===== src/rtl/debounce_pkg.sv =====
// Shared types and limits for the debounce filter and its synchroniser.
package debounce_pkg;

    typedef enum logic [1:0] {
        IDLE_LOW   = 2'b00,
        CHECK_HIGH = 2'b01,
        IDLE_HIGH  = 2'b11,
        CHECK_LOW  = 2'b10
    } state_t;

    localparam int SYNC_STAGES_MIN = 2;
    localparam int SYNC_STAGES_MAX = 4;

    // Keeps an out-of-range stage count from building an unsafe or oversized chain.
    function automatic int clamp_sync_stages(input int n);
        if (n < SYNC_STAGES_MIN) return SYNC_STAGES_MIN;
        if (n > SYNC_STAGES_MAX) return SYNC_STAGES_MAX;
        return n;
    endfunction

endpackage


===== src/rtl/debounce_sync_chain.sv =====
// Multi-flop synchroniser for a single asynchronous level; all flops clear on reset.
// Latency STAGES clocks from d_async to q_sync; no backpressure.
module sync_chain #(
    parameter int STAGES = 2
) (
    input  logic clk,
    input  logic rst_sync,
    input  logic d_async,
    output logic q_sync
);

    logic [STAGES-1:0] ff;

    always_ff @(posedge clk) begin
        if (rst_sync) begin
            ff <= '0;
        end else begin
            ff <= {ff[STAGES-2:0], d_async};
        end
    end

    assign q_sync = ff[STAGES-1];

endmodule


===== src/rtl/debounce_filter.sv =====
// Debounces a raw level into dout with one-cycle rise/fall pulses; latency SYNC_STAGES+STABLE_CYCLES edges.
// Optional DEBOUNCE_TOGGLE_EN adds tgl, a push-on/push-off level flipped on every rise.
module debounce_filter
    import debounce_pkg::*;
#(
    parameter int SYNC_STAGES   = 2,
    parameter int STABLE_CYCLES = 10000
) (
    input  logic clk,
    input  logic rst_sync,
    input  logic din,
    output logic dout,
    output logic rise,
    output logic fall,
    output logic busy
`ifdef DEBOUNCE_TOGGLE_EN
    ,
    output logic tgl
`endif
);

    localparam int SYNC_N = clamp_sync_stages(SYNC_STAGES);
    localparam int CNT_W  = $clog2(STABLE_CYCLES);
    localparam logic [CNT_W-1:0] CNT_LAST = CNT_W'(STABLE_CYCLES - 1);

    logic             s;
    state_t           state, state_nxt;
    logic [CNT_W-1:0] cnt, cnt_nxt;
    logic             dout_nxt, rise_nxt, fall_nxt, busy_nxt;

    sync_chain #(.STAGES(SYNC_N)) u_sync (
        .clk      (clk),
        .rst_sync (rst_sync),
        .d_async  (din),
        .q_sync   (s)
    );

    always_ff @(posedge clk) begin
        if (rst_sync) begin
            state <= IDLE_LOW;
            cnt   <= '0;
            dout  <= 1'b0;
            rise  <= 1'b0;
            fall  <= 1'b0;
            busy  <= 1'b0;
        end else begin
            state <= state_nxt;
            cnt   <= cnt_nxt;
            dout  <= dout_nxt;
            rise  <= rise_nxt;
            fall  <= fall_nxt;
            busy  <= busy_nxt;
        end
    end

    // Any sample disagreeing with the candidate level drops back to idle and restarts.
    always_comb begin
        state_nxt = state;
        cnt_nxt   = cnt;
        unique case (state)
            IDLE_LOW: begin
                if (s) begin
                    state_nxt = CHECK_HIGH;
                    cnt_nxt   = CNT_W'(1);
                end else begin
                    cnt_nxt = '0;
                end
            end
            CHECK_HIGH: begin
                if (!s) begin
                    state_nxt = IDLE_LOW;
                    cnt_nxt   = '0;
                end else if (cnt == CNT_LAST) begin
                    state_nxt = IDLE_HIGH;
                    cnt_nxt   = '0;
                end else begin
                    cnt_nxt = cnt + 1'b1;
                end
            end
            IDLE_HIGH: begin
                if (!s) begin
                    state_nxt = CHECK_LOW;
                    cnt_nxt   = CNT_W'(1);
                end else begin
                    cnt_nxt = '0;
                end
            end
            CHECK_LOW: begin
                if (s) begin
                    state_nxt = IDLE_HIGH;
                    cnt_nxt   = '0;
                end else if (cnt == CNT_LAST) begin
                    state_nxt = IDLE_LOW;
                    cnt_nxt   = '0;
                end else begin
                    cnt_nxt = cnt + 1'b1;
                end
            end
        endcase
    end

    // Outputs are decoded from the next state so they land in flops alongside it.
    always_comb begin
        dout_nxt = state_nxt[1];
        busy_nxt = state_nxt[1] ^ state_nxt[0];
        rise_nxt = (state == CHECK_HIGH) && (state_nxt == IDLE_HIGH);
        fall_nxt = (state == CHECK_LOW)  && (state_nxt == IDLE_LOW);
    end

`ifdef DEBOUNCE_TOGGLE_EN
    always_ff @(posedge clk) begin
        if (rst_sync) begin
            tgl <= 1'b0;
        end else if (rise_nxt) begin
            tgl <= ~tgl;
        end
    end
`endif

endmodule


===== config.mk =====
export PLATFORM = ihp-sg13g2
export DESIGN_NAME = debounce_filter
export DESIGN_NICKNAME = d
export VERILOG_FILES = /design/src/rtl/debounce_pkg.sv /design/src/rtl/debounce_sync_chain.sv /design/src/rtl/debounce_filter.sv
export SDC_FILE = /design/constraint.sdc
export NUM_CORES = 1
export LEC_CHECK = 0
export BUFFER_PORTS_ARGS = -buffer_cell sg13g2_buf_2
export CAP_MARGIN = 20
export CORE_MARGIN = 17
export CORE_UTILIZATION = 45
export DETAILED_ROUTE_END_ITERATION = 10
export SETUP_SLACK_MARGIN = 0.3
export SYNTH_ARGS = -nofsm -noshare
export SYNTH_HDL_FRONTEND = slang
export SYNTH_SLANG_ARGS = --single-unit

===== constraint.sdc =====
create_clock -name clk -period 1.9 [get_ports clk]
set_input_delay 0.285 -clock clk [delete_from_list [all_inputs] [get_ports clk]]
set_output_delay 0.285 -clock clk [all_outputs]
set_load 0.05 [all_outputs]

== Word level (Yosys, flattened, before mapping) ==
Index checks and enable logic that the tools add are counted.
W data, S select, Z words.

* Add/sub/neg operators: 1
* Equality and inequality tests: 5
* Muxes and demuxes: 13
* Bitwise gates (word level): 1
* Reductions and logical operators: 4

{| class="wikitable"
|+ Operators with widths
! operator !! count
|-
| $pmux W14 S4 || 1
|-
| $mux W14 || 3
|-
| $add A14 B1 Y14 const B || 1
|-
| $eq A14 B14 Y1 const B || 1
|-
| $mux W2 || 6
|-
| $pmux W2 S4 || 1
|-
| $eq A2 B2 Y1 const B || 3
|-
| $logic_not A2 Y1 || 2
|-
| $eq A2 B1 Y1 const B || 1
|-
| $logic_and A1 B1 Y1 || 2
|-
| $mux W1 || 2
|-
| $xor A1 B1 Y1 || 1
|}

* Register bits after elaboration: 22
* Bits of input ports: 3

== Depth between registers and ports, before layout ==
Gate-level depths: netlist of the first run.

* Depth in word-level cells: 6
* Gate-level depth with buffers: 7

== Cells and area by module ==
From an unflattened synthesis of the first run, not the netlist that was laid out.

* Cells, all modules: 104
* Area total of the unflattened synthesis: 1885.1 um^2

{| class="wikitable"
|+ By module, submodules not included
! module !! instances !! cells an instance !! area each (um^2) !! sequential area each (um^2)
|-
| debounce_filter || 1 || 99 || 1761.7 || 930.8
|-
| sync_chain || 1 || 5 || 123.4 || 98.0
|}

== Least setup slack after synthesis of the first run ==
Ideal clock, no wire load.

* Path kind: register -> register
* Start: register dout (netlist name)
* End: register cnt[10]
* Setup time: 122 ps
* Arrival: 1035 ps
* Slack: 743 ps
* Stages on the path, launching flop included: 7
* Path buffers: 1
* Clock period less this slack: 1157 ps
* Cells stage by stage: dfrbpq_1 > inv_1 > mux2_1 > or2_1 > buf_1 > nand2b_1 > nor2_1

{| class="wikitable"
|+ RTL lines
! item !! RTL line !! source
|-
| to (signal assigned) || debounce_filter.sv:48 || <nowiki>cnt <= cnt_nxt;</nowiki>
|-
| to (decl) || debounce_filter.sv:28 || <nowiki>logic [CNT_W-1:0] cnt, cnt_nxt;</nowiki>
|}

== Worst setup path in the final report of the first run ==
* Start: register cnt[0]
* End: register dout

* Word-level cells in the longest chain between the ends: 4

{| class="wikitable"
|+ Ends and longest elaborated chain
! item !! RTL line !! source
|-
| $eq A14 B14 Y1 * || debounce_filter.sv:73, debounce_filter.sv:92 ||
|-
| $mux W2 (on tied branches) || debounce_filter.sv:92, debounce_filter.sv:73 ||
|-
| $mux W2 (on tied branches) || debounce_filter.sv:89, debounce_filter.sv:70 ||
|-
| $pmux W2 S4 * || debounce_filter.sv:60 || <nowiki>unique case (state)</nowiki>
|-
| to (signal assigned) || debounce_filter.sv:49 || <nowiki>dout <= dout_nxt;</nowiki>
|-
| to (decl) || debounce_filter.sv:12 || <nowiki>output logic dout,</nowiki>
|}

Every way passes the cells marked *; elsewhere a longest branch is shown, timed or not.
A chain may end at the register's enable or synchronous reset.

==> impl_metrics.tcl, run 1 <==
set metrics [dict create \
    status "finished clean" \
    cts_setup_buffers 0 \
    place_area_sq_um 1950 \
    final_cell_mix "dfrbpq_1, tiehi, nor2_1" \
    setup_viol 0 \
    hold_viol_final 0 \
    setup_tns_ns 0 \
    wl_um 2220 \
    finalClockSkew_ns 0.00792 \
    postRouteAntennaNets 0 \
    ctsHtreeMaxLevel 2 \
    vias_per_cell 5.24 \
    ir_drop_mv 2.09 \
    grt_pass1_wl_um 3810 \
    cts_tree "done" \
    synth_comb_area_leader "simple AND/OR/NAND/NOR gates" \
    initial_core_util_pct 47.1 \
    ios 7 \
    ys_types 25 \
    dp_slack_ns 0.691 \
    clock_latency_ns 0.20 \
    power_density_nw_per_um2 381 \
    final_nets 129 \
    rsz0062_at_grt "no" \
    num_rows 16 \
    synthMuxAreaShare_pct 2.04 \
    synth_area_sq_um 1780 \
    fmax_mhz 812 \
    vias 665 \
    grt_max_degree 9 \
    fin_ws_ns 0.668 \
    root_buffer "buf_2" \
    stdcell_count 127 \
    antenna_cells 0 \
    cts.clk_slew.worst_paths_ns 0.07 \
    synthSimpleGateAreaFrac_pct 22.1 \
    start_kind "flip-flop" \
    clockBufferDepth 2 \
    leakage_nw 115 \
    first_pass_iters 4 \
    port_buffers 6 \
    antenna_found_initial 0 \
    fp.dieH_um 96.8 \
    gp_congestion 0.451 \
    die_area_sq_um 9380 \
    drv_fanout 0 \
    synthFlopType "dfrbpq_1" \
    cts_inserted_buffers 5 \
    wl_metal3_um 894 \
    tightest_slew_ns 0.311 \
    first_iter_violations 33 \
    drive_gt1_share_pct 9.45 \
    maxSlewHeadroom_pct 87.6 \
    nWellTaps 0 \
    worstSetupPathType "reg2reg" \
    hp-class "in2reg" \
    ys_seq_elements 21 \
    drc 0 \
    slew_viol_final 0 \
    overflow 0 \
    crit_arrival_ns 1.30 \
    synth_compound_area_share_pct 3.47 \
    utilization_pct 53.2 \
    groute.usage.overall_pct 3.96 \
    die_w_um 96.8 \
    max_cap_violations 0 \
    period_share_pct 64.8 \
    fin_crit_ns 1.23 \
    area_growth_pct 13.0 \
    metal4_length_um 64 \
    synthCells 95 \
    crit_fanout 6 \
    drt-wirelength-per-cell_um 17.5 \
    cp.required_ns 1.97 \
    holdBufCountCts 0 \
    crit_path_end_kind "flip-flop" \
    ys_seq_area_share_pct 57.9 \
    final_area_sq_um 2010 \
    yosys_warnings 1 \
    postSynthAreaPerCell_sq_um 18.7 \
    timing.hold.ws_ns 0.229 \
    grt_pass1_vias 658 \
    hpwlAfterDp_um 1670 \
    wl_metal2_um 1240 \
    synth_xor_area_share_pct 10.6 \
    p_total_mw 0.765 \
    place_inst 119 \
    clock-sinks 21 \
    ctsResizeCount 0 \
    core_sq_um 3770 \
]
[registers in the layout (all words and copies together), names as in the netlist]
register / flops
u_sync.ff: 2
fall: 1
dout: 1
busy: 1
cnt: 14
rise: 1
state: 1
[synth_stat cells (2+ instances only)]
| library cell | count | area [sq um] |
|---|---|---|
| xnor2_1 | 4 | 58.1 |
| or2_1 | 2 | 18.1 |
| mux2_1 | 2 | 36.3 |
| nor4_1 | 3 | 32.7 |
| buf_4 | 2 | 29.0 |
| inv_1 | 3 | 16.3 |
| nand2_1 | 8 | 58.1 |
| xor2_1 | 9 | 131 |
| o21ai_1 | 3 | 27.2 |
| nand4_1 | 3 | 32.7 |
| nor2_1 | 15 | 109 |
| nand3_1 | 4 | 36.3 |
| and4_1 | 2 | 29.0 |
| nor2b_1 | 4 | 36.3 |
| dfrbpq_1 | 21 | 1030 |
[worst max-delay path, stage by stage (launching register included)]
cell      delay (ns)
dfrbpq_1        0.25
and4_1          0.26
nand4_1         0.32
mux2_1          0.22
a21oi_2         0.07
[cells by family (layout without fill, tap and decap cells)]
group / after synthesis / in the layout
compound gates: 6 / 6
flops: 21 / 21
mux: 2 / 2
other cells: 1 / 21
buf+inv: 7 / 19
simple gates: 45 / 45
xor+xnor: 13 / 13
[final cells by class]
class	count	area (sq um)
Multi-Input combinational cell	66	679
Fill cell	220	1770
Clock buffer	5	45.4
Tie cell	21	152
Timing Repair Buffer	8	68.9
Clock inverter	3	16.3
Sequential cell	21	1030
Inverter	3	16.3
[path summary, 6_finish.rpt]
| path | end | slack (ns) | start | cells after the start |
|---|---|---|---|---|
| setup / recovery | dout$_SDFF_PP0_ | 0.67 | cnt[0]$_SDFF_PP0_ | 4 |
| hold reg to reg | u_sync.ff[1]$_SDFF_PP0_ | 0.27 | u_sync.ff[0]$_SDFF_PP0_ | 1 |
| hold / removal | u_sync.ff[0]$_SDFF_PP0_ | 0.23 | din | 2 |
| setup reg to reg | dout$_SDFF_PP0_ | 0.67 | cnt[0]$_SDFF_PP0_ | 4 |
[per-layer routing]
| layer | GRT usage, % | share of wire, % |
|---|---|---|
| Metal5 | 0 | 0.90 |
| Metal4 | 0 | 2.9 |
| Metal3 | 5.85 | 40 |
| Metal2 | 10.7 | 56 |
[power by group]
| group | switching [mW] | internal (mW) |
|---|---|---|
| clock | 0.0950 | 0.0573 |
| combinational | 0.00949 | 0.00441 |
| sequential | 0.00190 | 0.597 |
(Power assumes the default switching activity.)
==> run 2: changes to the inputs <==
--- a/config.mk
+++ b/config.mk
@@ -10,6 +10,7 @@
 export CORE_MARGIN = 17
 export CORE_UTILIZATION = 45
 export DETAILED_ROUTE_END_ITERATION = 10
+export PLACE_DENSITY = 0.67
 export SETUP_SLACK_MARGIN = 0.3
 export SYNTH_ARGS = -nofsm -noshare
 export SYNTH_HDL_FRONTEND = slang
==> constraint.sdc (replaced) <==
create_clock -name clk -period 1.1 [get_ports clk]
set_input_delay 0.165 -clock clk [delete_from_list [all_inputs] [get_ports clk]]
set_output_delay 0.165 -clock clk [all_outputs]
set_load 0.05 [all_outputs]
==> run 2 against run 1 <==
Effect of this change:
- die area is the same
- clock skew is essentially flat
- total power grew 73%
- combinational power grew 120%
- core utilization grew 8.0 points
- via count grew 6.9%
- largest cell class unchanged
- worst setup slack lost 0.52 ns
- clock power grew 70%
- final area grew 15%
- count of clock-buffer cells in the layout is the same
- non-clock buffer count grew 24
- cell count grew 19%
==> impl_metrics.tcl, run 2 (synthesis results as in run 1) <==
set metrics [dict create \
    cts_tree "done" \
    max_cap_violations 0 \
    multi_input_area_sq_um 757 \
    utilization_pct 61.2 \
    setup_tns_ns 0 \
    worstSetupPathType "reg2reg" \
    status "finished clean" \
    cts.clk_slew.worst_paths_ns 0.07 \
    crit_path_end_kind "flip-flop" \
    rsz0062_at_grt "yes" \
    clock_latency_ns 0.20 \
    top_register "cnt" \
    period_share_pct 86.2 \
    tightest_slew_ns 0.181 \
    crit_fanout 6 \
    internal-power_mw 1.14 \
    p_comb_share_pct 2.3 \
    setup_viol 0 \
    gp_congestion 0.436 \
    overflow 0 \
    p_total_mw 1.32 \
    drv_fanout 0 \
    initial_core_util_pct 47.1 \
    final_cell_mix "buf_1, tiehi, buf_2" \
    fin_crit_ns 0.949 \
    crit_arrival_ns 1.02 \
    fillerInstances 198 \
    crit_start "cnt[2]$_SDFF_PP0_" \
    postRouteAntennaNets 0 \
    pwr-share-clk_pct 19.5 \
    hold_viol_final 0 \
    core_sq_um 3770 \
    switching_power_mw 0.181 \
    leakage_nw 101 \
    grt_pass1_wl_um 4020 \
    antenna_cells 0 \
    r2r_start "cnt[2]$_SDFF_PP0_" \
    die_w_um 96.8 \
    ctsHtreeMaxLevel 2 \
    power_density_nw_per_um2 574 \
    groute.usage.overall_pct 4.08 \
    drc 0 \
    drive_gt1_share_pct 31.1 \
    clockBufferDepth 2 \
    first_iter_violations 44 \
    holdBufCountCts 0 \
    num_rows 16 \
    stdcell_count 151 \
    antenna_found_initial 0 \
    min_from "din" \
    grt_pass1_vias 758 \
    swShare_pct 13.7 \
    port_buffers 6 \
    maxSlewHeadroom_pct 92.8 \
    reg_top3 "cnt: 14 flops, u_sync.ff: 2 flops" \
    root_buffer "buf_2" \
    ir_drop_mv 3.24 \
    clock-sinks 21 \
    hp-class "in2reg" \
    first_pass_iters 4 \
    die_area_sq_um 9380 \
    final_nets 153 \
    seq_area_sq_um 1050 \
    nWellTaps 0 \
    area_growth_pct 30.0 \
    slew_viol_final 0 \
    ios 7 \
    hpwlAfterDp_um 1570 \
    drt-wirelength-per-cell_um 16.3 \
    grt_max_degree 9 \
    start_kind "flip-flop" \
    fmax_mhz 1050 \
    seq_power_share_pct 78.2 \
    wl_um 2460 \
    largest_reg_flops 14 \
    final_common_cell "buf_1" \
    vias 711 \
    fp.dieH_um 96.8 \
    finalClockSkew_ns 0.00751 \
    vias_per_cell 4.71 \
    cp.required_ns 1.18 \
    cts_inserted_buffers 5 \
    place_inst 121 \
]
run 2: cell count changes in the layout (fill, tap and decap cells not counted), sizes merged:
cell / delta
buf: +24
run 2: power groups by stage:
stage | Clock (mW) | Sequential [mW] | Combinational, mW
final | 0.258 | 1.04 | 0.0310
after global routing | 0.304 | 1.03 | 0.0349
after CTS | 0.268 | 1.03 | 0.0284
after detailed placement | 0 | 1.05 | 0.0243
after global placement | 0 | 1.05 | 0.0238
after floorplan | 0 | 1.05 | 0.0181
run 2: final timing paths:
check | depth (start not counted) | to | slack [ns]
hold reg to reg | 1 | u_sync.ff[1]$_SDFF_PP0_ | 0.27
setup / recovery | 5 | dout$_SDFF_PP0_ | 0.15
setup reg to reg | 5 | dout$_SDFF_PP0_ | 0.15
hold / removal | 2 | u_sync.ff[0]$_SDFF_PP0_ | 0.12
run 2: layout make-up:
type / instances / share of cell area (%)
tie cells: 21 / 6.60
multi-input cells: 66 / 32.8
clock inverters: 3 / 0.707
flip-flops and latches: 21 / 45.6
repair buffers: 32 / 11.5
inverters: 3 / 0.943
clock buffers: 5 / 1.96
run 2: routing by layer:
| metal | vias to the layer above | wire, um | GRT usage [%] | share of wire, % |
|---|---|---|---|---|
| Metal3 | 10 | 959 | 6.55 | 39 |
| Metal1 | 419 | - | - | - |
| Metal4 | 0 | 43 | 0 | 1.8 |
| Metal2 | 282 | 1450 | 10.2 | 59 |
| Metal5 | - | 0 | 0 | 0 |
run 2: timing repair:
item | 4_1_cts | 5_1_grt
gates cloned | 0 | 0
gates resized for setup | 17 | 9
pin swaps | 6 | 9
setup buffers | 14 | 8
setup endpoints to repair | 17 | 17
run 2: per-stage QoR:
step	setup slack [ns]	hold WS, ns	area [sq um]
3_3_place_gp	0.0797	0.249	2000
2_1_floorplan	0.0760	0.246	2000
5_1_grt	0.107	0.0896	2310
3_5_place_dp	0.0620	0.254	2000
4_1_cts	0.149	0.113	2210
6_report	0.151	0.118	2310
run 2: critical path, stage by stage, from the launching register on:
cell      delay (ns)
dfrbpq_2        0.20
and4_2          0.20
nand4_1         0.09
buf_2           0.13
mux2_1          0.14
a21oi_2         0.06
